Note: the PDK is modified. The flow below ran on IHP SG13G2 with a modified .lib file, in which the cells' delays, pin capacitances and power were randomly rescaled. The results are therefore not those of the original IHP SG13G2. The other PDK files (.lef, .gds, wire RC) are unchanged.

==> config.mk <==
export PLATFORM = ihp-sg13g2
export DESIGN_NAME = pll_lock_supervisor
export DESIGN_NICKNAME = d
export VERILOG_FILES = /design/src/rtl/pll_sup_pkg.sv /design/src/rtl/cdc_sync.sv /design/src/rtl/pll_lock_supervisor.sv
export SDC_FILE = /design/constraint.sdc
export NUM_CORES = 1
export LEC_CHECK = 0
export ABC_AREA = 1
export BUFFER_PORTS_ARGS = -buffer_cell sg13g2_buf_2
export CORE_MARGIN = 22
export CORE_UTILIZATION = 50
export DETAILED_ROUTE_END_ITERATION = 10
export LIB_FILES = /design/modified/sg13g2_stdcell_typ_1p20V_25C.lib
export PLACE_DENSITY = 0.71
export SLEW_MARGIN = 20
export SYNTH_ARGS = -nofsm -noshare
export SYNTH_HDL_FRONTEND = slang
export SYNTH_SLANG_ARGS = --single-unit
==> constraint.sdc <==
create_clock -name clock -period 2.6 [get_ports clock]
set_input_delay 0.26 -clock clock [delete_from_list [all_inputs] [get_ports clock]]
set_output_delay 0.26 -clock clock [all_outputs]
set_load 0.01 [all_outputs]
==> src/rtl/pll_sup_pkg.sv <==
// Shared definitions for the PLL lock supervisor.
//   pll_sup_state_e : supervisor state (HOLD, WAIT_LOCK, LOCKED)
//   RELOCK_W        : width of the relock statistics counter
//   cnt_width()     : counter width for a modulus, never below 1 bit
package pll_sup_pkg;

  typedef enum logic [1:0] {
    HOLD      = 2'd0,
    WAIT_LOCK = 2'd1,
    LOCKED    = 2'd2
  } pll_sup_state_e;

  localparam int RELOCK_W = 8;

  function automatic int cnt_width(input int n);
    return (n > 1) ? $clog2(n) : 1;
  endfunction

endpackage

==> src/rtl/cdc_sync.sv <==
// Generic N-flop single-bit synchronizer.
// Ports:
//   clock : destination clock
//   reset : synchronous active-high reset, clears every stage
//   d     : asynchronous input bit
//   q     : synchronized output, STAGES cycles of latency
module cdc_sync #(
  parameter int STAGES = 2
) (
  input  logic clock,
  input  logic reset,
  input  logic d,
  output logic q
);

  logic [STAGES-1:0] sync_p;

  always_ff @(posedge clock) begin
    if (reset) begin
      sync_p <= '0;
    end else begin
      sync_p[0] <= d;
      for (int i = 1; i < STAGES; i++) begin
        sync_p[i] <= sync_p[i-1];
      end
    end
  end

  assign q = sync_p[STAGES-1];

endmodule

==> src/rtl/pll_lock_supervisor.sv <==
// PLL lock supervisor, running on the free-running oscillator clock.
// Holds the PLL in reset, waits for a stable synchronized lock, retries the
// PLL on lock timeout, and re-initialises it when lock is lost.
// Ports:
//   clock        : oscillator clock
//   reset        : synchronous active-high reset
//   pll_lock     : PLL LOCK, asynchronous to clock
//   pll_resetb   : PLL reset, active low (registered)
//   locked       : lock confirmed stable (registered)
//   fail         : sticky, MAX_RETRY consecutive timeouts seen
//   relock_count : saturating count of LOCKED->HOLD transitions
// Build option: define PLL_SUPERVISOR_STATS_EN to implement relock_count;
// otherwise the port is tied to zero.
module pll_lock_supervisor
  import pll_sup_pkg::*;
#(
  parameter int HOLD_LEN     = 16,
  parameter int STABLE_LEN   = 64,
  parameter int LOCK_TIMEOUT = 4096,
  parameter int MAX_RETRY    = 8
) (
  input  logic                clock,
  input  logic                reset,
  input  logic                pll_lock,
  output logic                pll_resetb,
  output logic                locked,
  output logic                fail,
  output logic [RELOCK_W-1:0] relock_count
);

  localparam int HOLD_W  = cnt_width(HOLD_LEN);
  localparam int STAB_W  = cnt_width(STABLE_LEN);
  localparam int TMO_W   = cnt_width(LOCK_TIMEOUT);
  // Retry count must be able to hold MAX_RETRY itself.
  localparam int RETRY_W = cnt_width(MAX_RETRY + 1);

  localparam logic [HOLD_W-1:0]  HOLD_LAST   = HOLD_W'(HOLD_LEN - 1);
  localparam logic [STAB_W-1:0]  STAB_LAST   = STAB_W'(STABLE_LEN - 1);
  localparam logic [TMO_W-1:0]   TMO_LAST    = TMO_W'(LOCK_TIMEOUT - 1);
  localparam logic [RETRY_W-1:0] RETRY_MAX   = RETRY_W'(MAX_RETRY);
  localparam logic [RETRY_W-1:0] RETRY_ALERT = RETRY_W'(MAX_RETRY - 1);

  pll_sup_state_e      state;
  logic [HOLD_W-1:0]   hold_cnt;
  logic [STAB_W-1:0]   stab_cnt;
  logic [TMO_W-1:0]    tmo_cnt;
  logic [RETRY_W-1:0]  retry_cnt;
  logic                lock_s;

  // Synchronizer stage: pll_lock -> lock_s, two cycles of latency
  cdc_sync #(
    .STAGES (2)
  ) u_lock_sync (
    .clock (clock),
    .reset (reset),
    .d     (pll_lock),
    .q     (lock_s)
  );

  // State stage: pll_resetb and locked are registered decodes of the next state
  always_ff @(posedge clock) begin
    if (reset) begin
      state      <= HOLD;
      hold_cnt   <= '0;
      stab_cnt   <= '0;
      tmo_cnt    <= '0;
      retry_cnt  <= '0;
      pll_resetb <= 1'b0;
      locked     <= 1'b0;
      fail       <= 1'b0;
    end else begin
      case (state)
        HOLD: begin
          if (hold_cnt == HOLD_LAST) begin
            state      <= WAIT_LOCK;
            hold_cnt   <= '0;
            tmo_cnt    <= '0;
            stab_cnt   <= '0;
            pll_resetb <= 1'b1;
          end else begin
            hold_cnt <= hold_cnt + 1'b1;
          end
        end

        WAIT_LOCK: begin
          tmo_cnt  <= tmo_cnt + 1'b1;
          stab_cnt <= lock_s ? stab_cnt + 1'b1 : '0;
          // Stable lock takes priority over a coincident timeout.
          if (lock_s && (stab_cnt == STAB_LAST)) begin
            state     <= LOCKED;
            locked    <= 1'b1;
            retry_cnt <= '0;
          end else if (tmo_cnt == TMO_LAST) begin
            state      <= HOLD;
            hold_cnt   <= '0;
            pll_resetb <= 1'b0;
            if (retry_cnt != RETRY_MAX) begin
              retry_cnt <= retry_cnt + 1'b1;
            end
            // This timeout brings (or keeps) the count at MAX_RETRY.
            if (retry_cnt >= RETRY_ALERT) begin
              fail <= 1'b1;
            end
          end
        end

        LOCKED: begin
          if (!lock_s) begin
            state      <= HOLD;
            hold_cnt   <= '0;
            locked     <= 1'b0;
            pll_resetb <= 1'b0;
          end
        end

        default: begin
          state      <= HOLD;
          hold_cnt   <= '0;
          locked     <= 1'b0;
          pll_resetb <= 1'b0;
        end
      endcase
    end
  end

`ifdef PLL_SUPERVISOR_STATS_EN
  logic [RELOCK_W-1:0] relock_q;

  // Statistics stage: counts lock losses, sticks at all-ones
  always_ff @(posedge clock) begin
    if (reset) begin
      relock_q <= '0;
    end else if ((state == LOCKED) && !lock_s && (relock_q != '1)) begin
      relock_q <= relock_q + 1'b1;
    end
  end

  assign relock_count = relock_q;
`else
  assign relock_count = '0;
`endif

endmodule
==> ihp-sg13g2_excerpts/config.mk <==
# Excerpt of ihp-sg13g2/config.mk
# A value set with ?= is a default, which the design's own settings replace.
export DONT_USE_CELLS += \
sg13g2_lgcp_1 \
sg13g2_sighold \
sg13g2_slgcp_1 \
sg13g2_dfrbp_2
export MIN_ROUTING_LAYER    ?= Metal2
export MAX_ROUTING_LAYER    ?= Metal5
==> ihp-sg13g2_excerpts/tech.lef <==
# Excerpt of ihp-sg13g2/lef/sg13g2_tech.lef
LAYER Metal2
  TYPE ROUTING ;
  DIRECTION VERTICAL ;
  PITCH 0.48 ;
  WIDTH 0.20 ;
END Metal2
LAYER Metal3
  TYPE ROUTING ;
  DIRECTION HORIZONTAL ;
  PITCH 0.42 ;
  WIDTH 0.20 ;
END Metal3
LAYER Metal4
  TYPE ROUTING ;
  DIRECTION VERTICAL ;
  PITCH 0.48 ;
  WIDTH 0.20 ;
END Metal4
LAYER Metal5
  TYPE ROUTING ;
  DIRECTION HORIZONTAL ;
  PITCH 0.42 ;
  WIDTH 0.20 ;
END Metal5
# Excerpt of ihp-sg13g2/lef/sg13g2_stdcell.lef
SITE CoreSite
  CLASS CORE ;
  SIZE 0.48 BY 3.78 ;
END CoreSite
==> ihp-sg13g2_excerpts/setRC.tcl <==
# Excerpt of ihp-sg13g2/setRC.tcl
# kohm/um and pF/um, for estimates until the routed wires are extracted.
set_layer_rc -layer Metal2 -resistance 2.53519E-03 -capacitance 1.69121E-04
set_layer_rc -layer Metal3 -resistance 1.54329E-03 -capacitance 1.82832E-04
set_layer_rc -layer Metal4 -resistance 6.31424E-04 -capacitance 1.66454E-04
set_layer_rc -layer Metal5 -resistance 6.84051E-04 -capacitance 8.57431E-05
set_wire_rc -signal -resistance 2.07259E-03 -capacitance 1.73072E-04
set_wire_rc -clock -resistance 2.48603E-03 -capacitance 1.44812E-04
==> ihp-sg13g2_excerpts/modified/cells.lib <==
/* modified .lib (not the original values) */
/* An excerpt, not the whole library; the values are the modified ones that the flow read. It holds,
   for a selection of cell families, the type with the most total area after synthesis of the first
   run. Some cells of the worst setup path after layout of the first run are included. Delay tables
   are given for some arcs of that path, cut to the rows and columns near its slews and loads. Where
   several tables fit an arc's edges, the slowest sets its delay; tables that set no delay on this
   path are left out. The other tables are samples, cut to their first index points. Everything else
   is left out. */
/* /design/modified/sg13g2_stdcell_typ_1p20V_25C.lib (modified) */
library (sg13g2_stdcell_typ_1p20V_25C) {
  delay_model : table_lookup;
  capacitive_load_unit (1,pf);
  leakage_power_unit : "1pW";
  time_unit : "1ns";
  voltage_unit : "1V";
  nom_voltage : 1.2;
  power_lut_template (POWER_7x7ds1) {
    variable_1 : input_transition_time;
    variable_2 : total_output_net_capacitance;
  }
  lu_table_template (TIMING_DELAY_7x7ds1) {
    variable_1 : input_net_transition;
    variable_2 : total_output_net_capacitance;
  }
  power_lut_template (passive_POWER_7x1ds1) {
    variable_1 : input_transition_time;
  }
  cell (sg13g2_a21oi_1) {
    area : 9.072;
    cell_leakage_power : 95.0159;
    pin (Y) {
      direction : "output";
      function : "!((A1*A2)+B1)";
      timing () {
        related_pin : "B1";
        timing_sense : negative_unate;
        timing_type : combinational;
        when : "(A1 * !A2)";
        cell_rise (TIMING_DELAY_7x7ds1) {
          index_1 ("0.0186, 0.0966, 0.174");
          index_2 ("0.001, 0.0234");
          values ( \
            "0.0588549, 0.236583", \
            "0.0950607, 0.283448", \
            "0.117124, 0.328142" \
          );
        }
      }
      internal_power () {
        related_pin : "B1";
        rise_power (POWER_7x7ds1) {
          index_1 ("0.0186, 0.0966, 0.174");
          index_2 ("0.001, 0.0234");
          values ( \
            "0.00143311, 0.00171904", \
            "0.00139512, 0.00156001", \
            "0.00149353, 0.00151109" \
          );
        }
      }
    }
    pin (A1) {
      direction : "input";
      capacitance : 0.00274267;
      rise_capacitance : 0.00271719;
      fall_capacitance : 0.00276815;
    }
    pin (A2) {
      direction : "input";
      capacitance : 0.00277504;
      rise_capacitance : 0.0028172;
      fall_capacitance : 0.00273288;
    }
    pin (B1) {
      direction : "input";
      capacitance : 0.00261924;
      rise_capacitance : 0.00268341;
      fall_capacitance : 0.00255509;
    }
  }
  cell (sg13g2_and2_1) {
    area : 9.072;
    cell_leakage_power : 79.8138;
    pin (X) {
      direction : "output";
      function : "(A*B)";
      timing () {
        related_pin : "A";
        timing_sense : positive_unate;
        timing_type : combinational;
        cell_rise (TIMING_DELAY_7x7ds1) {
          index_1 ("0.0186, 0.0966");
          index_2 ("0.001, 0.0234");
          values ( \
            "0.078894, 0.160748", \
            "0.1172, 0.200212" \
          );
        }
      }
    }
    pin (A) {
      direction : "input";
      capacitance : 0.00211032;
      rise_capacitance : 0.00211183;
      fall_capacitance : 0.00210881;
    }
    pin (B) {
      direction : "input";
      capacitance : 0.00210498;
      rise_capacitance : 0.00214928;
      fall_capacitance : 0.00206067;
    }
  }
  cell (sg13g2_buf_1) {
    area : 7.2576;
    cell_leakage_power : 129.071;
    pin (X) {
      direction : "output";
      function : "A";
      timing () {
        related_pin : "A";
        timing_sense : positive_unate;
        timing_type : combinational;
        cell_fall (TIMING_DELAY_7x7ds1) {
          index_1 ("0.0186, 0.0966, 0.174");
          index_2 ("0.0234, 0.039");
          values ( \
            "0.201756, 0.266987", \
            "0.265794, 0.331149", \
            "0.305678, 0.371236" \
          );
        }
      }
    }
    pin (A) {
      direction : "input";
      capacitance : 0.0024671;
      rise_capacitance : 0.00249908;
      fall_capacitance : 0.00243511;
    }
  }
  cell (sg13g2_dfrbpq_1) {
    area : 48.9888;
    cell_leakage_power : 551.357;
    pin (Q) {
      direction : "output";
      function : "IQ";
      timing () {
        related_pin : "CLK";
        timing_sense : non_unate;
        timing_type : rising_edge;
        cell_rise (TIMING_DELAY_7x7ds1) {
          index_1 ("0.0186, 0.0966");
          index_2 ("0.001, 0.0234");
          values ( \
            "0.154749, 0.21934", \
            "0.191944, 0.257105" \
          );
        }
      }
    }
    pin (CLK) {
      direction : "input";
      capacitance : 0.00232653;
      rise_capacitance : 0.00249425;
      fall_capacitance : 0.00213085;
      internal_power () {
        rise_power (passive_POWER_7x1ds1) {
          index_1 ("0.0186, 0.0966, 0.174");
          values ( \
            "0.00684902, 0.00660951, 0.00662588" \
          );
        }
      }
    }
    pin (D) {
      direction : "input";
      capacitance : 0.00119248;
      rise_capacitance : 0.00118401;
      fall_capacitance : 0.00120096;
    }
    pin (RESET_B) {
      direction : "input";
      capacitance : 0.00427279;
      rise_capacitance : 0.00428114;
      fall_capacitance : 0.00426584;
    }
    ff (IQ,IQN) {
      clear : "RESET_B'";
      clocked_on : "CLK";
      next_state : "D";
    }
  }
  cell (sg13g2_inv_1) {
    area : 5.4432;
    cell_leakage_power : 47.2524;
    pin (Y) {
      direction : "output";
      function : "!(A)";
      timing () {
        related_pin : "A";
        timing_sense : negative_unate;
        timing_type : combinational;
        cell_rise (TIMING_DELAY_7x7ds1) {
          index_1 ("0.0186, 0.0966, 0.174");
          index_2 ("0.001, 0.0234, 0.039");
          values ( \
            "0.0298188, 0.123101, 0.185799", \
            "0.0577584, 0.1847, 0.249896", \
            "0.071716, 0.233493, 0.306294" \
          );
        }
      }
    }
    pin (A) {
      direction : "input";
      capacitance : 0.00286745;
      rise_capacitance : 0.0029192;
      fall_capacitance : 0.00281571;
    }
  }
  cell (sg13g2_nand2_1) {
    area : 7.2576;
    cell_leakage_power : 53.6221;
    pin (Y) {
      direction : "output";
      function : "!(A*B)";
      timing () {
        related_pin : "A";
        timing_sense : negative_unate;
        timing_type : combinational;
        cell_fall (TIMING_DELAY_7x7ds1) {
          index_1 ("0.0186, 0.0966, 0.174");
          index_2 ("0.001, 0.0234, 0.039");
          values ( \
            "0.0515553, 0.212283, 0.32128", \
            "0.0905124, 0.283174, 0.393603", \
            "0.112471, 0.344049, 0.462025" \
          );
        }
      }
    }
    pin (A) {
      direction : "input";
      capacitance : 0.00334768;
      rise_capacitance : 0.00339606;
      fall_capacitance : 0.0032993;
    }
    pin (B) {
      direction : "input";
      capacitance : 0.00345462;
      rise_capacitance : 0.00359139;
      fall_capacitance : 0.00331783;
    }
  }
  cell (sg13g2_nand2b_1) {
    area : 9.072;
    pin (Y) {
      direction : "output";
      function : "!(!A_N*B)";
      timing () {
        related_pin : "B";
        timing_sense : negative_unate;
        timing_type : combinational;
        cell_fall (TIMING_DELAY_7x7ds1) {
          index_1 ("0.0966, 0.174");
          index_2 ("0.001, 0.0234, 0.039");
          values ( \
            "0.104599, 0.287222, 0.398168", \
            "0.128978, 0.340001, 0.456476" \
          );
        }
      }
    }
    pin (A_N) {
      direction : "input";
      capacitance : 0.00260093;
      rise_capacitance : 0.00263564;
      fall_capacitance : 0.00256622;
    }
    pin (B) {
      direction : "input";
      capacitance : 0.00350943;
      rise_capacitance : 0.0036467;
      fall_capacitance : 0.00337217;
    }
  }
  cell (sg13g2_nor2_1) {
    area : 7.2576;
    cell_leakage_power : 51.4126;
    pin (Y) {
      direction : "output";
      function : "!(A+B)";
      internal_power () {
        related_pin : "B";
        rise_power (POWER_7x7ds1) {
          index_1 ("0.0186, 0.0966");
          index_2 ("0.001, 0.0234, 0.039");
          values ( \
            "0.00221144, 0.00262507, 0.00262755", \
            "0.00212886, 0.0023743, 0.00240947" \
          );
        }
      }
    }
    pin (A) {
      direction : "input";
      capacitance : 0.0035576;
      rise_capacitance : 0.00352425;
      fall_capacitance : 0.00359094;
    }
    pin (B) {
      direction : "input";
      capacitance : 0.0034153;
      rise_capacitance : 0.00350154;
      fall_capacitance : 0.00332905;
    }
  }
  cell (sg13g2_nor2b_1) {
    area : 9.072;
    pin (Y) {
      direction : "output";
      function : "!(A+!B_N)";
      timing () {
        related_pin : "A";
        timing_sense : negative_unate;
        timing_type : combinational;
        cell_rise (TIMING_DELAY_7x7ds1) {
          index_1 ("0.0186, 0.0966, 0.174");
          index_2 ("0.001, 0.0234, 0.039");
          values ( \
            "0.064286, 0.30592, 0.470026", \
            "0.106022, 0.370115, 0.53443", \
            "0.128522, 0.43098, 0.597886" \
          );
        }
      }
    }
    pin (A) {
      direction : "input";
      capacitance : 0.00342047;
      rise_capacitance : 0.00350693;
      fall_capacitance : 0.00333401;
    }
    pin (B_N) {
      direction : "input";
      capacitance : 0.00265114;
      rise_capacitance : 0.00268647;
      fall_capacitance : 0.00261582;
    }
  }
  cell (sg13g2_o21ai_1) {
    area : 9.072;
    cell_leakage_power : 91.1808;
    pin (Y) {
      direction : "output";
      function : "!((A1+A2)*B1)";
      timing () {
        related_pin : "A1";
        timing_sense : negative_unate;
        timing_type : combinational;
        cell_rise (TIMING_DELAY_7x7ds1) {
          index_1 ("0.0186, 0.0966");
          index_2 ("0.001, 0.0234");
          values ( \
            "0.107615, 0.360039", \
            "0.153511, 0.412212" \
          );
        }
      }
    }
    pin (A1) {
      direction : "input";
      capacitance : 0.00296696;
      rise_capacitance : 0.00304848;
      fall_capacitance : 0.00288545;
    }
    pin (A2) {
      direction : "input";
      capacitance : 0.00293973;
      rise_capacitance : 0.00310424;
      fall_capacitance : 0.00277522;
    }
    pin (B1) {
      direction : "input";
      capacitance : 0.00282447;
      rise_capacitance : 0.00290367;
      fall_capacitance : 0.00274528;
    }
  }
  cell (sg13g2_or3_1) {
    area : 12.7008;
    cell_leakage_power : 120.704;
    pin (X) {
      direction : "output";
      function : "(A+B+C)";
      timing () {
        related_pin : "A";
        timing_sense : positive_unate;
        timing_type : combinational;
        cell_rise (TIMING_DELAY_7x7ds1) {
          index_1 ("0.0186, 0.0966, 0.174");
          index_2 ("0.001, 0.0234, 0.039");
          values ( \
            "0.0839233, 0.171856, 0.228679", \
            "0.137075, 0.22552, 0.282291", \
            "0.173211, 0.263076, 0.319797" \
          );
        }
      }
    }
    pin (A) {
      direction : "input";
      capacitance : 0.00238669;
      rise_capacitance : 0.00239643;
      fall_capacitance : 0.00237697;
    }
    pin (B) {
      direction : "input";
      capacitance : 0.00232542;
      rise_capacitance : 0.00235923;
      fall_capacitance : 0.00229161;
    }
    pin (C) {
      direction : "input";
      capacitance : 0.00221083;
      rise_capacitance : 0.00229944;
      fall_capacitance : 0.00212224;
    }
  }
  cell (sg13g2_tiehi) {
    area : 7.2576;
    cell_leakage_power : 70.26;
    pin (L_HI) {
      direction : "output";
      function : "1";
    }
  }
  cell (sg13g2_xnor2_1) {
    area : 14.5152;
    cell_leakage_power : 227.877;
    pin (Y) {
      direction : "output";
      function : "!(A^B)";
      timing () {
        related_pin : "A";
        timing_sense : non_unate;
        timing_type : combinational;
        cell_rise (TIMING_DELAY_7x7ds1) {
          index_1 ("0.0186, 0.0966, 0.174");
          index_2 ("0.001, 0.0234");
          values ( \
            "0.0962811, 0.329955", \
            "0.14503, 0.386892", \
            "0.175314, 0.43607" \
          );
        }
      }
    }
    pin (A) {
      direction : "input";
      capacitance : 0.00562179;
      rise_capacitance : 0.00565498;
      fall_capacitance : 0.0055886;
    }
    pin (B) {
      direction : "input";
      capacitance : 0.00508831;
      rise_capacitance : 0.00510961;
      fall_capacitance : 0.00506701;
    }
  }
}
(results with the modified .lib)
**After elaboration in Yosys (flattened, before gate mapping)**

Index checks and enable logic that the tools add are counted.
W data, S select, Z words.

- Bits of input ports: 3
- Register bits after elaboration: 33
- Output and inout bits: 11

- Mux-type cells: 25
- Add/subtract/negate cells: 4
- Bitwise logic cells: 2
- Reductions and logical operators: 12
- Order comparisons: 1
- Eq/ne operators: 12

Operators with widths:

| operator | count |
|---|---|
| $mux W4 | 7 |
| $pmux W12 S2 | 1 |
| $add A12 B1 Y12 const B | 1 |
| $eq A12 B12 Y1 const B | 1 |
| $mux W12 | 1 |
| $mux W6 | 2 |
| $pmux W4 S3 | 1 |
| $pmux W6 S2 | 1 |
| $reduce_and A3 Y1 | 4 |
| $ne A2 B2 Y1 const B | 5 |
| $add A4 B1 Y4 const B | 2 |
| $mux W2 | 4 |
| $reduce_and A4 Y1 | 2 |
| $add A6 B1 Y6 const B | 1 |
| $eq A6 B6 Y1 const B | 1 |
| $pmux W1 S3 | 2 |
| $pmux W2 S3 | 1 |
| $reduce_bool A2 Y1 | 3 |
| $mux W1 | 5 |
| $eq A4 B4 Y1 const B | 1 |
| $ge A4 B3 Y1 const B | 1 |
| $ne A4 B4 Y1 const B | 1 |
| $ne A3 B3 Y1 const B | 1 |
| $eq A2 B1 Y1 const B | 1 |
| 5 further kinds | 6 |

**Depth between registers and ports, before layout**

Gate-level depths: netlist of the first run.

- Word-level depth: 4
- Mapped depth: 11

**Hierarchy**

Synthesis of the first run repeated with hierarchy kept, for this count alone.

- Cells, all modules: 213
- Area total of the unflattened synthesis: 3169.6 µm²

By module, submodules not included:

| module | times used | cells each | sequential area each (µm²) | area an instance (µm²) |
|---|---|---|---|---|
| pll_lock_supervisor | 1 | 207 | 1518.7 | 3039.0 |
| cdc_sync | 1 | 6 | 98.0 | 130.6 |

**Worst setup path after synthesis of the first run**

OpenSTA, ideal clock, no wires.

- Path type: reg2reg
- Start: register stab_cnt[0]
- End: register retry_cnt[0]
- Period minus slack after synthesis: 1813 ps
- Library setup time: 117 ps
- Path slack: 787 ps
- Required time: 2483 ps
- Buffers on the path: 1
- Stages on the path, launching flop included: 12
- Arrival: 1696 ps
- Path through: dfrbpq_1 -> and2_1 -> nand2_2 -> nor2b_2 -> nand2_1 -> nor2b_1 -> nand2_2 -> and2_1 -> buf_4 -> a21oi_2 -> inv_1 -> and2_1

- Cells in the longest elaborated chain, start to end: 4
- Elaborated cells on any way between the ends: 6
- Those cells by class: eq/ne: 1; mux: 1; reduce/logical: 4

Ends and longest elaborated chain:

| what | RTL line | RTL |
|---|---|---|
| from (decl) | pll_lock_supervisor.sv:45 | `logic [STAB_W-1:0] stab_cnt;` |
| from (signal assigned) | pll_lock_supervisor.sv:87 | `stab_cnt <= lock_s ? stab_cnt + 1'b1 : '0;` |
| $eq A6 B6 Y1 * | pll_lock_supervisor.sv:89 | `if (lock_s && (stab_cnt == STAB_LAST)) begin` |
| $logic_and A1 B1 Y1 * | pll_lock_supervisor.sv:89 |  |
| $reduce_bool A2 Y1 (no source line) | - |  |
| $reduce_and A3 Y1 (no source line) | - |  |
| to (signal assigned) | pll_lock_supervisor.sv:98 | `retry_cnt <= retry_cnt + 1'b1;` |
| to (decl) | pll_lock_supervisor.sv:47 | `logic [RETRY_W-1:0] retry_cnt;` |

Every way passes the cells marked *; elsewhere a longest branch is shown, timed or not.
A chain may end at the register's enable or synchronous reset.

**Worst setup path in the final report of the first run**

- Start: register stab_cnt[0]
- End: register hold_cnt[3]

- Cells in the longest elaborated chain, start to end: 4

Ends and longest elaborated chain:

| what | RTL line | RTL |
|---|---|---|
| $eq A6 B6 Y1 | pll_lock_supervisor.sv:89 |  |
| $logic_and A1 B1 Y1 | pll_lock_supervisor.sv:89 |  |
| $ne A2 B2 Y1 (no source line) | - |  |
| $reduce_and A3 Y1 (no source line) | - |  |
| to (signal assigned) | pll_lock_supervisor.sv:81 | `hold_cnt <= hold_cnt + 1'b1;` |
| to (decl) | pll_lock_supervisor.sv:44 | `logic [HOLD_W-1:0] hold_cnt;` |

No other way between the ends.

**The excerpt's cells in the synthesized netlist of the first run**

Instances and area:

| cell type | count | area of all instances (µm²) |
|---|---|---|
| dfrbpq_1 | 33 | 1616.6 |
| a21oi_1 | 33 | 299.4 |
| nor2_1 | 27 | 196.0 |
| inv_1 | 33 | 179.6 |
| and2_1 | 13 | 117.9 |
| nand2_1 | 15 | 108.9 |
| buf_1 | 10 | 72.6 |
| nor2b_1 | 4 | 36.3 |
| o21ai_1 | 4 | 36.3 |
| xnor2_1 | 1 | 14.5 |
| or3_1 | 1 | 12.7 |
| nand2b_1 | 1 | 9.1 |
| tiehi | 1 | 7.3 |
| types not in the excerpt (15) | 42 | 457.2 |
| all cells | 218 | 3164.3 |

**Worst setup path after layout of the first run, arc by arc**

With extracted wires. A load is pins plus wire; the timer also models wire resistance, so a delay can differ from the table's value at that load.

- Path type: reg2reg
- Clock arrival at the launching flip-flop: 0.4607 ns

Arcs:

| cell type | arc | edges | wire delay to the input (ns) | input transition (ns) | fanout | output load (pF) | cell delay (ns) |
|---|---|---|---|---|---|---|---|
| dfrbpq_1 | CLK -> Q | rise -> rise | 0.0000 | 0.0762 | 4 | 0.0182 | 0.2319 |
| and2_1 | A -> X | rise -> rise | 0.0002 | 0.0808 | 2 | 0.0130 | 0.1538 |
| nand2_2 | A -> Y | rise -> fall | 0.0002 | 0.0771 | 3 | 0.0140 | 0.1306 |
| nor2b_2 | A -> Y | fall -> rise | 0.0001 | 0.1034 | 3 | 0.0115 | 0.1588 |
| nand2_1 | A -> Y | rise -> fall | 0.0000 | 0.1428 | 3 | 0.0119 | 0.2082 |
| nor2b_1 | A -> Y | fall -> rise | 0.0001 | 0.1653 | 1 | 0.0081 | 0.2203 |
| nand2_2 | A -> Y | rise -> fall | 0.0001 | 0.1889 | 3 | 0.0146 | 0.1820 |
| buf_1 | A -> X | fall -> fall | 0.0002 | 0.1363 | 7 | 0.0306 | 0.3160 |
| nand3b_1 | C -> Y | fall -> rise | 0.0005 | 0.1890 | 2 | 0.0096 | 0.2050 |
| nand2b_1 | B -> Y | rise -> fall | 0.0001 | 0.1566 | 1 | 0.0038 | 0.1495 |
| a21oi_1 | B1 -> Y | fall -> rise | 0.0000 | 0.0869 | 1 | 0.0025 | 0.1033 |

- Arrival: 2.5218 ns
- Required time: 2.9333 ns
- Path slack: 0.4115 ns

(results with the modified .lib)
==> flow_summary.yaml, run 1 <==
outcome:
  status: "finished, final reports clean"
timing:
  drv_fanout: 0
  hold_viol: 0
  max_freq_mhz: 457
  timing.final.crit_share: 0.842
  setup_tns_ns: 0
  rsz0062_at_grt: "false"
  setup_viol: 0
  fin_worst_skew_ns: 0.00607
  fin_crit_ns: 2.19
  slew_viol_final: 0
  slew_headroom: 0.859
  worst_pin_slew_ns: 0.353
  worst_slack_ns: 0.411
synth:
  ys_ff_latch: 33
  synthesis.area_um2: 3160
  synthTopCellsByCount: "33 x a21oi_1, 33 x dfrbpq_1, 33 x inv_1, 27 x nor2_1"
  synth_cell_types: 28
  yosys_warnings: 1
  synth_seq_area_share: 0.511
  synth_ff_type: "dfrbpq_1"
  yosysTopAreaCell: "dfrbpq_1"
  synth_top_area_share: 0.511
  synth_area_leaders: "dfrbpq_1 51%, a21oi_1 9.5%, nor2_1 6.2%, inv_1 5.7%, nor3_1 4.3%"
  avgSynthCellArea_um2: 14.5
  syn_inst: 218
die:
  die_y_um: 124
  start_util: 0.528
  ios: 14
  rows: 20
  core_um2: 5990
  nWellTaps: 0
  dieWidth_um: 124
  fp.dieArea_um2: 15300
critical_path:
  critical_path_required_ns: 2.93
  path_delay_family: "simple AND/OR/NAND/NOR gates"
  worst-path-buf-inv: 1
  worst_path_most_repeated_cell: "nand2_2"
  crit_type: "reg -> reg"
  start_kind: "register"
  arrival_ns: 2.52
  slowest_delay_ns: 0.32
  path_max_fanout: 7
  cp-end-kind: "register"
  slowest_stage: "buf_1"
  crit_path_cell_trace: "and2_1 > nand2_2 > nor2b_2 > nand2_1 > nor2b_1 > nand2_2 > buf_1 > nand3b_1 > nand2b_1 > a21oi_1"
cells_and_area:
  area_growth_pct: 14.0
  num_antenna_cells: 0
  drive_above_1_share: 0.0919
  final_cells: 272
  design_area_um2: 3610
  nets: 270
global_route:
  grt_pass1_vias: 1364
  grt_remaining_overflow: 0
  grt.total_usage: 0.0423
  grt_max_degree: 9
  grt_first_pass_wirelength_mm: 7.29
  antenna_found_initial: 0
min_path:
  hold_class: "in -> reg"
detailed_routing:
  wire_per_inst_um: 15.8
  drtPass1Iterations: 4
  drtIter0Drc: 40
  wirelength_mm: 4.30
  postRouteAntennaNets: 0
  drc: 0
  vias_per_cell: 4.97
  vias: 1352
pwr:
  ir_worst_vdd_v: 0.00102
  p_leak_nw: 181
  power_density_nw_per_um2: 197
  finalPower_mw: 0.710
clock_network:
  cts_setup_buffers: 0
  cts.clk_slew.worst_paths_ns: 0.08
  clockBufferDepth: 2
  hold_buffers: 0
  post_cts_resize_count: 0
  cts_tree: "done"
  numCtsBuffers: 9
  h-tree-depth: 3
  cts.sinks: 33
  cts_root_buf: "buf_4"
  clock_latency_ns: 0.46
placed_design:
  gp_congestion: 0.505
  placed_cells: 256
  place_area_um2: 3430
  place.port_buffers: 5
  detailed_place_hpwl_mm: 3.27
  pre_cts_ws_ns: 0.459
flow_run:
  drv_cap: 0
-- worst reg2reg max path: stages, from the launching register on --
cell and delay [ns]:
dfrbpq_1 0.23, and2_1 0.15, nand2_2 0.13, nor2b_2 0.16, nand2_1 0.21, nor2b_1 0.22
nand2_2 0.18, buf_1 0.32, nand3b_1 0.21, nand2b_1 0.15, a21oi_1 0.10
-- state kept, by name, indices dropped and copies added, names as in the netlist --
signal,count
u_lock_sync.sync_p,2
stab_cnt,6
pll_resetb,1
fail,1
hold_cnt,4
tmo_cnt,12
locked,1
state,2
retry_cnt,4
-- layout by cell type (no fill, tap or decap), drive strengths merged, types with 8 or more instances in the layout --
cell / instances
a21oi: 36
inv: 35
dfrbpq: 33
tiehi: 33
nor2: 30
buf: 27
nand2: 17
nor3: 15
and2: 13
tielo: 8
-- power by group --
group / total [mW] / internal (mW) / switching [mW]
logic: 0.0210 / 0.00503 / 0.0159
registers: 0.426 / 0.424 / 0.00202
clock network: 0.263 / 0.146 / 0.117
-- path summary, 6_finish.rpt --
| check | startpoint | to | slack (ns) | depth (start not counted) |
|---|---|---|---|---|
| worst max-delay path | stab_cnt[0] | hold_cnt[3] | 0.41 | 10 |
| worst min register to register | u_lock_sync.sync_p[0] | u_lock_sync.sync_p[1] | 0.32 | 1 |
| worst max register to register | stab_cnt[0] | hold_cnt[3] | 0.41 | 10 |
| worst min-delay path | pll_lock | u_lock_sync.sync_p[0] | 0.05 | 2 |
-- cell families (layout without fill, tap and decap cells) --
group / count (synthesis) / after routing / share of synthesized area
compound gates: 41 / 41 / 0.123
buf+inv: 47 / 62 / 0.0963
flops: 33 / 33 / 0.511
simple gates: 93 / 93 / 0.256
xor+xnor: 2 / 2 / 0.00917
other cells: 2 / 41 / 0.00459
-- per-layer routing --
| metal | up-vias | GRT usage | routed length [um] |
|---|---|---|---|
| Metal5 | - | 0 | 0 |
| Metal4 | 0 | 0 | 31 |
| Metal3 | 6 | 0.0685 | 1970 |
| Metal2 | 572 | 0.105 | 2290 |
| Metal1 | 774 | - | - |
-- per-stage QoR --
step	hold slack, ns	util
after floorplan	0.299	-
after global placement	0.302	0.572
after detailed placement	0.305	0.572
after CTS	0.0371	0.602
after global routing	0.00574	0.602
final	0.0542	0.602
-- cell type report --
cell class                 count  area [um2]
inverter                      35         194
sequential                    33        1620
clock buffer                  16         181
fill                         343        2380
multi-input combinational    136        1230
timing repair buffer          11        88.9
tie                           41         298
(Power assumes the default switching activity.)
==> run 2, diff against run 1 <==
PLACE_DENSITY = 0.74   (was 0.71)
clock period = 1.85 ns   (was 2.6 ns; I/O delays follow)
(results with the modified .lib)
==> run 2 against run 1 <==
The flow now finishes with violations (setup timing). Combinational power increased by 66%. First-iteration DRC count increased by 40%. Cell count increased by 11%. Register-to-register slack got worse by 0.46 ns. Maximum frequency increased by 15%. Clock skew increased by 0.0057 ns. Sequential cell count unchanged. Critical endpoint is now locked. Highest routed layer unchanged.
==> flow_summary.yaml, run 2 (synthesis results as in run 1) <==
detailed_routing:
  wirelength_mm: 4.98
  drc: 0
  drtPass1Iterations: 4
  postRouteAntennaNets: 0
  wire_per_inst_um: 16.6
  vias: 1466
  drtIter0Drc: 56
  vias_per_cell: 4.87
clock_network:
  cts_tree: "done"
  clockBufferDepth: 2
  numCtsBuffers: 9
  h-tree-depth: 3
  cts.clk_slew.worst_paths_ns: 0.08
  cts_root_buf: "buf_4"
  cts.sinks: 33
  clock_latency_ns: 0.47
global_route:
  grt_max_degree: 9
  antenna_found_initial: 0
  grt_pass1_vias: 1500
  grt_first_pass_wirelength_mm: 8.19
  grt_remaining_overflow: 0
  grt.total_usage: 0.0481
timing:
  drv_fanout: 0
  max_freq_mhz: 528
  setup_tns_ns: -0.0449
  slew_headroom: 0.880
  fin_worst_skew_ns: 0.0117
  slew_viol_final: 0
  hold_viol: 0
  worst_slack_ns: -0.0449
  holdWs_ns: 0.128
  setup_viol: 1
  fin_crit_ns: 1.89
  rsz0062_at_grt: "true"
  timing.final.crit_share: 1.02
  worst_pin_slew_ns: 0.301
die:
  die_y_um: 124
  start_util: 0.528
  core_um2: 5990
  rows: 20
  dieWidth_um: 124
  nWellTaps: 0
  ios: 14
  fp.dieArea_um2: 15300
critical_path:
  slowest_stage: "nor2_2"
  path_max_fanout: 5
  worstReg2RegEnd: "locked"
  critical_path_required_ns: 2.20
  arrival_ns: 2.24
  cp-endpoint: "locked"
  slowest_delay_ns: 0.27
  worst_path_most_repeated_cell: "nand2_2"
  crit_type: "reg -> reg"
  cp-end-kind: "register"
  regToRegSetupSlack_ns: -0.04
  crit_path_cell_trace: "and2_1 > nand2_2 > nor2b_2 > nand2_2 > inv_2 > nand2_2 > nor2_2 > nor2_2 > o21ai_1 > a21oi_1"
  rr_worst_depth: 10
  reg2reg_from: "stab_cnt[1]"
  start_kind: "register"
  crit_start: "stab_cnt[1]"
cells_and_area:
  final_common_cell: "buf_1"
  top_regs: "tmo_cnt (12), stab_cnt (6)"
  regMostFlops: "tmo_cnt"
  fillCellCount: 319
  final_cells: 301
  area_growth_pct: 23.1
  nets: 299
  register_area_um2: 1620
  largest_register_ff_count: 12
  mostFrequentLayoutCells: "34 x buf_1, 33 x tiehi, 32 x inv_1, 32 x dfrbpq_1, 31 x a21oi_1"
  drive_above_1_share: 0.133
  num_antenna_cells: 0
  final_core_util: 0.651
  multi_input_area_um2: 1270
placed_design:
  place.port_buffers: 5
  gp_congestion: 0.492
  detailed_place_hpwl_mm: 3.66
  placed_cells: 276
outcome:
  status: "finished with violations"
  violations: "setup timing"
pwr:
  finalPower_mw: 1.01
  power_density_nw_per_um2: 259
  p_leak_nw: 164
  ir_worst_vdd_v: 0.00317
min_path:
  hold_class: "in -> reg"
flow_run:
  drv_cap: 0
==> run 2: changes by cell type in the layout (fill, tap and decap cells not counted), moves of 2 or more <==
| cell | previous run | this run |
|---|---|---|
| buf_1 | 13 | 34 |
| buf_2 | 5 | 10 |
| dlygate4sd3_1 | 0 | 3 |
| a21oi_1 | 33 | 31 |
| a21oi_2 | 3 | 5 |
| nand2_1 | 15 | 13 |
| nand2_2 | 2 | 4 |
| nor3_1 | 15 | 13 |
| nor3_2 | 0 | 2 |
==> run 2: metrics by stage <==
step / area [um2] / worst slack [ns]
4_1_cts: 3840 / -0.0264
5_1_grt: 3900 / -0.173
2_1_floorplan: 3450 / 0.0373
6_report: 3900 / -0.0449
3_5_place_dp: 3570 / -0.0564
3_3_place_gp: 3570 / 0.000519
==> run 2: metal layers <==
layer   vias to the layer above  share of wire  track usage  wire length, um
Metal1                      834              -            -                -
Metal2                      604           0.56        0.128             2780
Metal3                       28           0.41       0.0719             2030
Metal4                        0          0.036            0              178
Metal5                        -              0            0                0
==> run 2: worst max-delay path: cells and delay by family, from the launching register on <==
family                 cells  cell delay, ns
and+or+nand+nor            7            1.15
AOI/OAI and AO/OA          2            0.35
DFF                        1            0.20
buffers and inverters      1            0.08
==> run 2: area by class of cell <==
cell class / instances / area share
tie: 41 / 0.0764
clock buffer: 16 / 0.0466
multi-input combinational: 136 / 0.325
inverter: 35 / 0.0503
timing repair buffer: 40 / 0.0862
sequential: 33 / 0.415
==> run 2: worst min path at each step <==
stage / start / end / slack (ns) / cells after the start
2_1_floorplan: u_lock_sync.sync_p[0] / u_lock_sync.sync_p[1] / 0.30 / 1
3_3_place_gp: u_lock_sync.sync_p[0] / u_lock_sync.sync_p[1] / 0.30 / 1
3_5_place_dp: u_lock_sync.sync_p[0] / u_lock_sync.sync_p[1] / 0.30 / 1
4_1_cts: reset / hold_cnt[3] / 0.10 / 3
5_1_grt: reset / hold_cnt[3] / 0.10 / 3
6_report: reset / hold_cnt[3] / 0.13 / 3
==> run 2: what timing repair did <==
action                                  in CTS  in global routing
endpoints found under the hold margin        3                  0
pin swaps                                    7                 12
resized for setup                            5                  7
cloned                                       0                  0
endpoints found under the setup margin      10                 18
hold buffers                                 3                  0
setup buffers                                3                  3
==> run 2: power by group <==
group          internal, mW  total, mW  switching, mW
clock network         0.205      0.375          0.170
registers             0.595      0.598        0.00273
logic                0.0107     0.0348         0.0240
total                 0.811       1.01          0.197
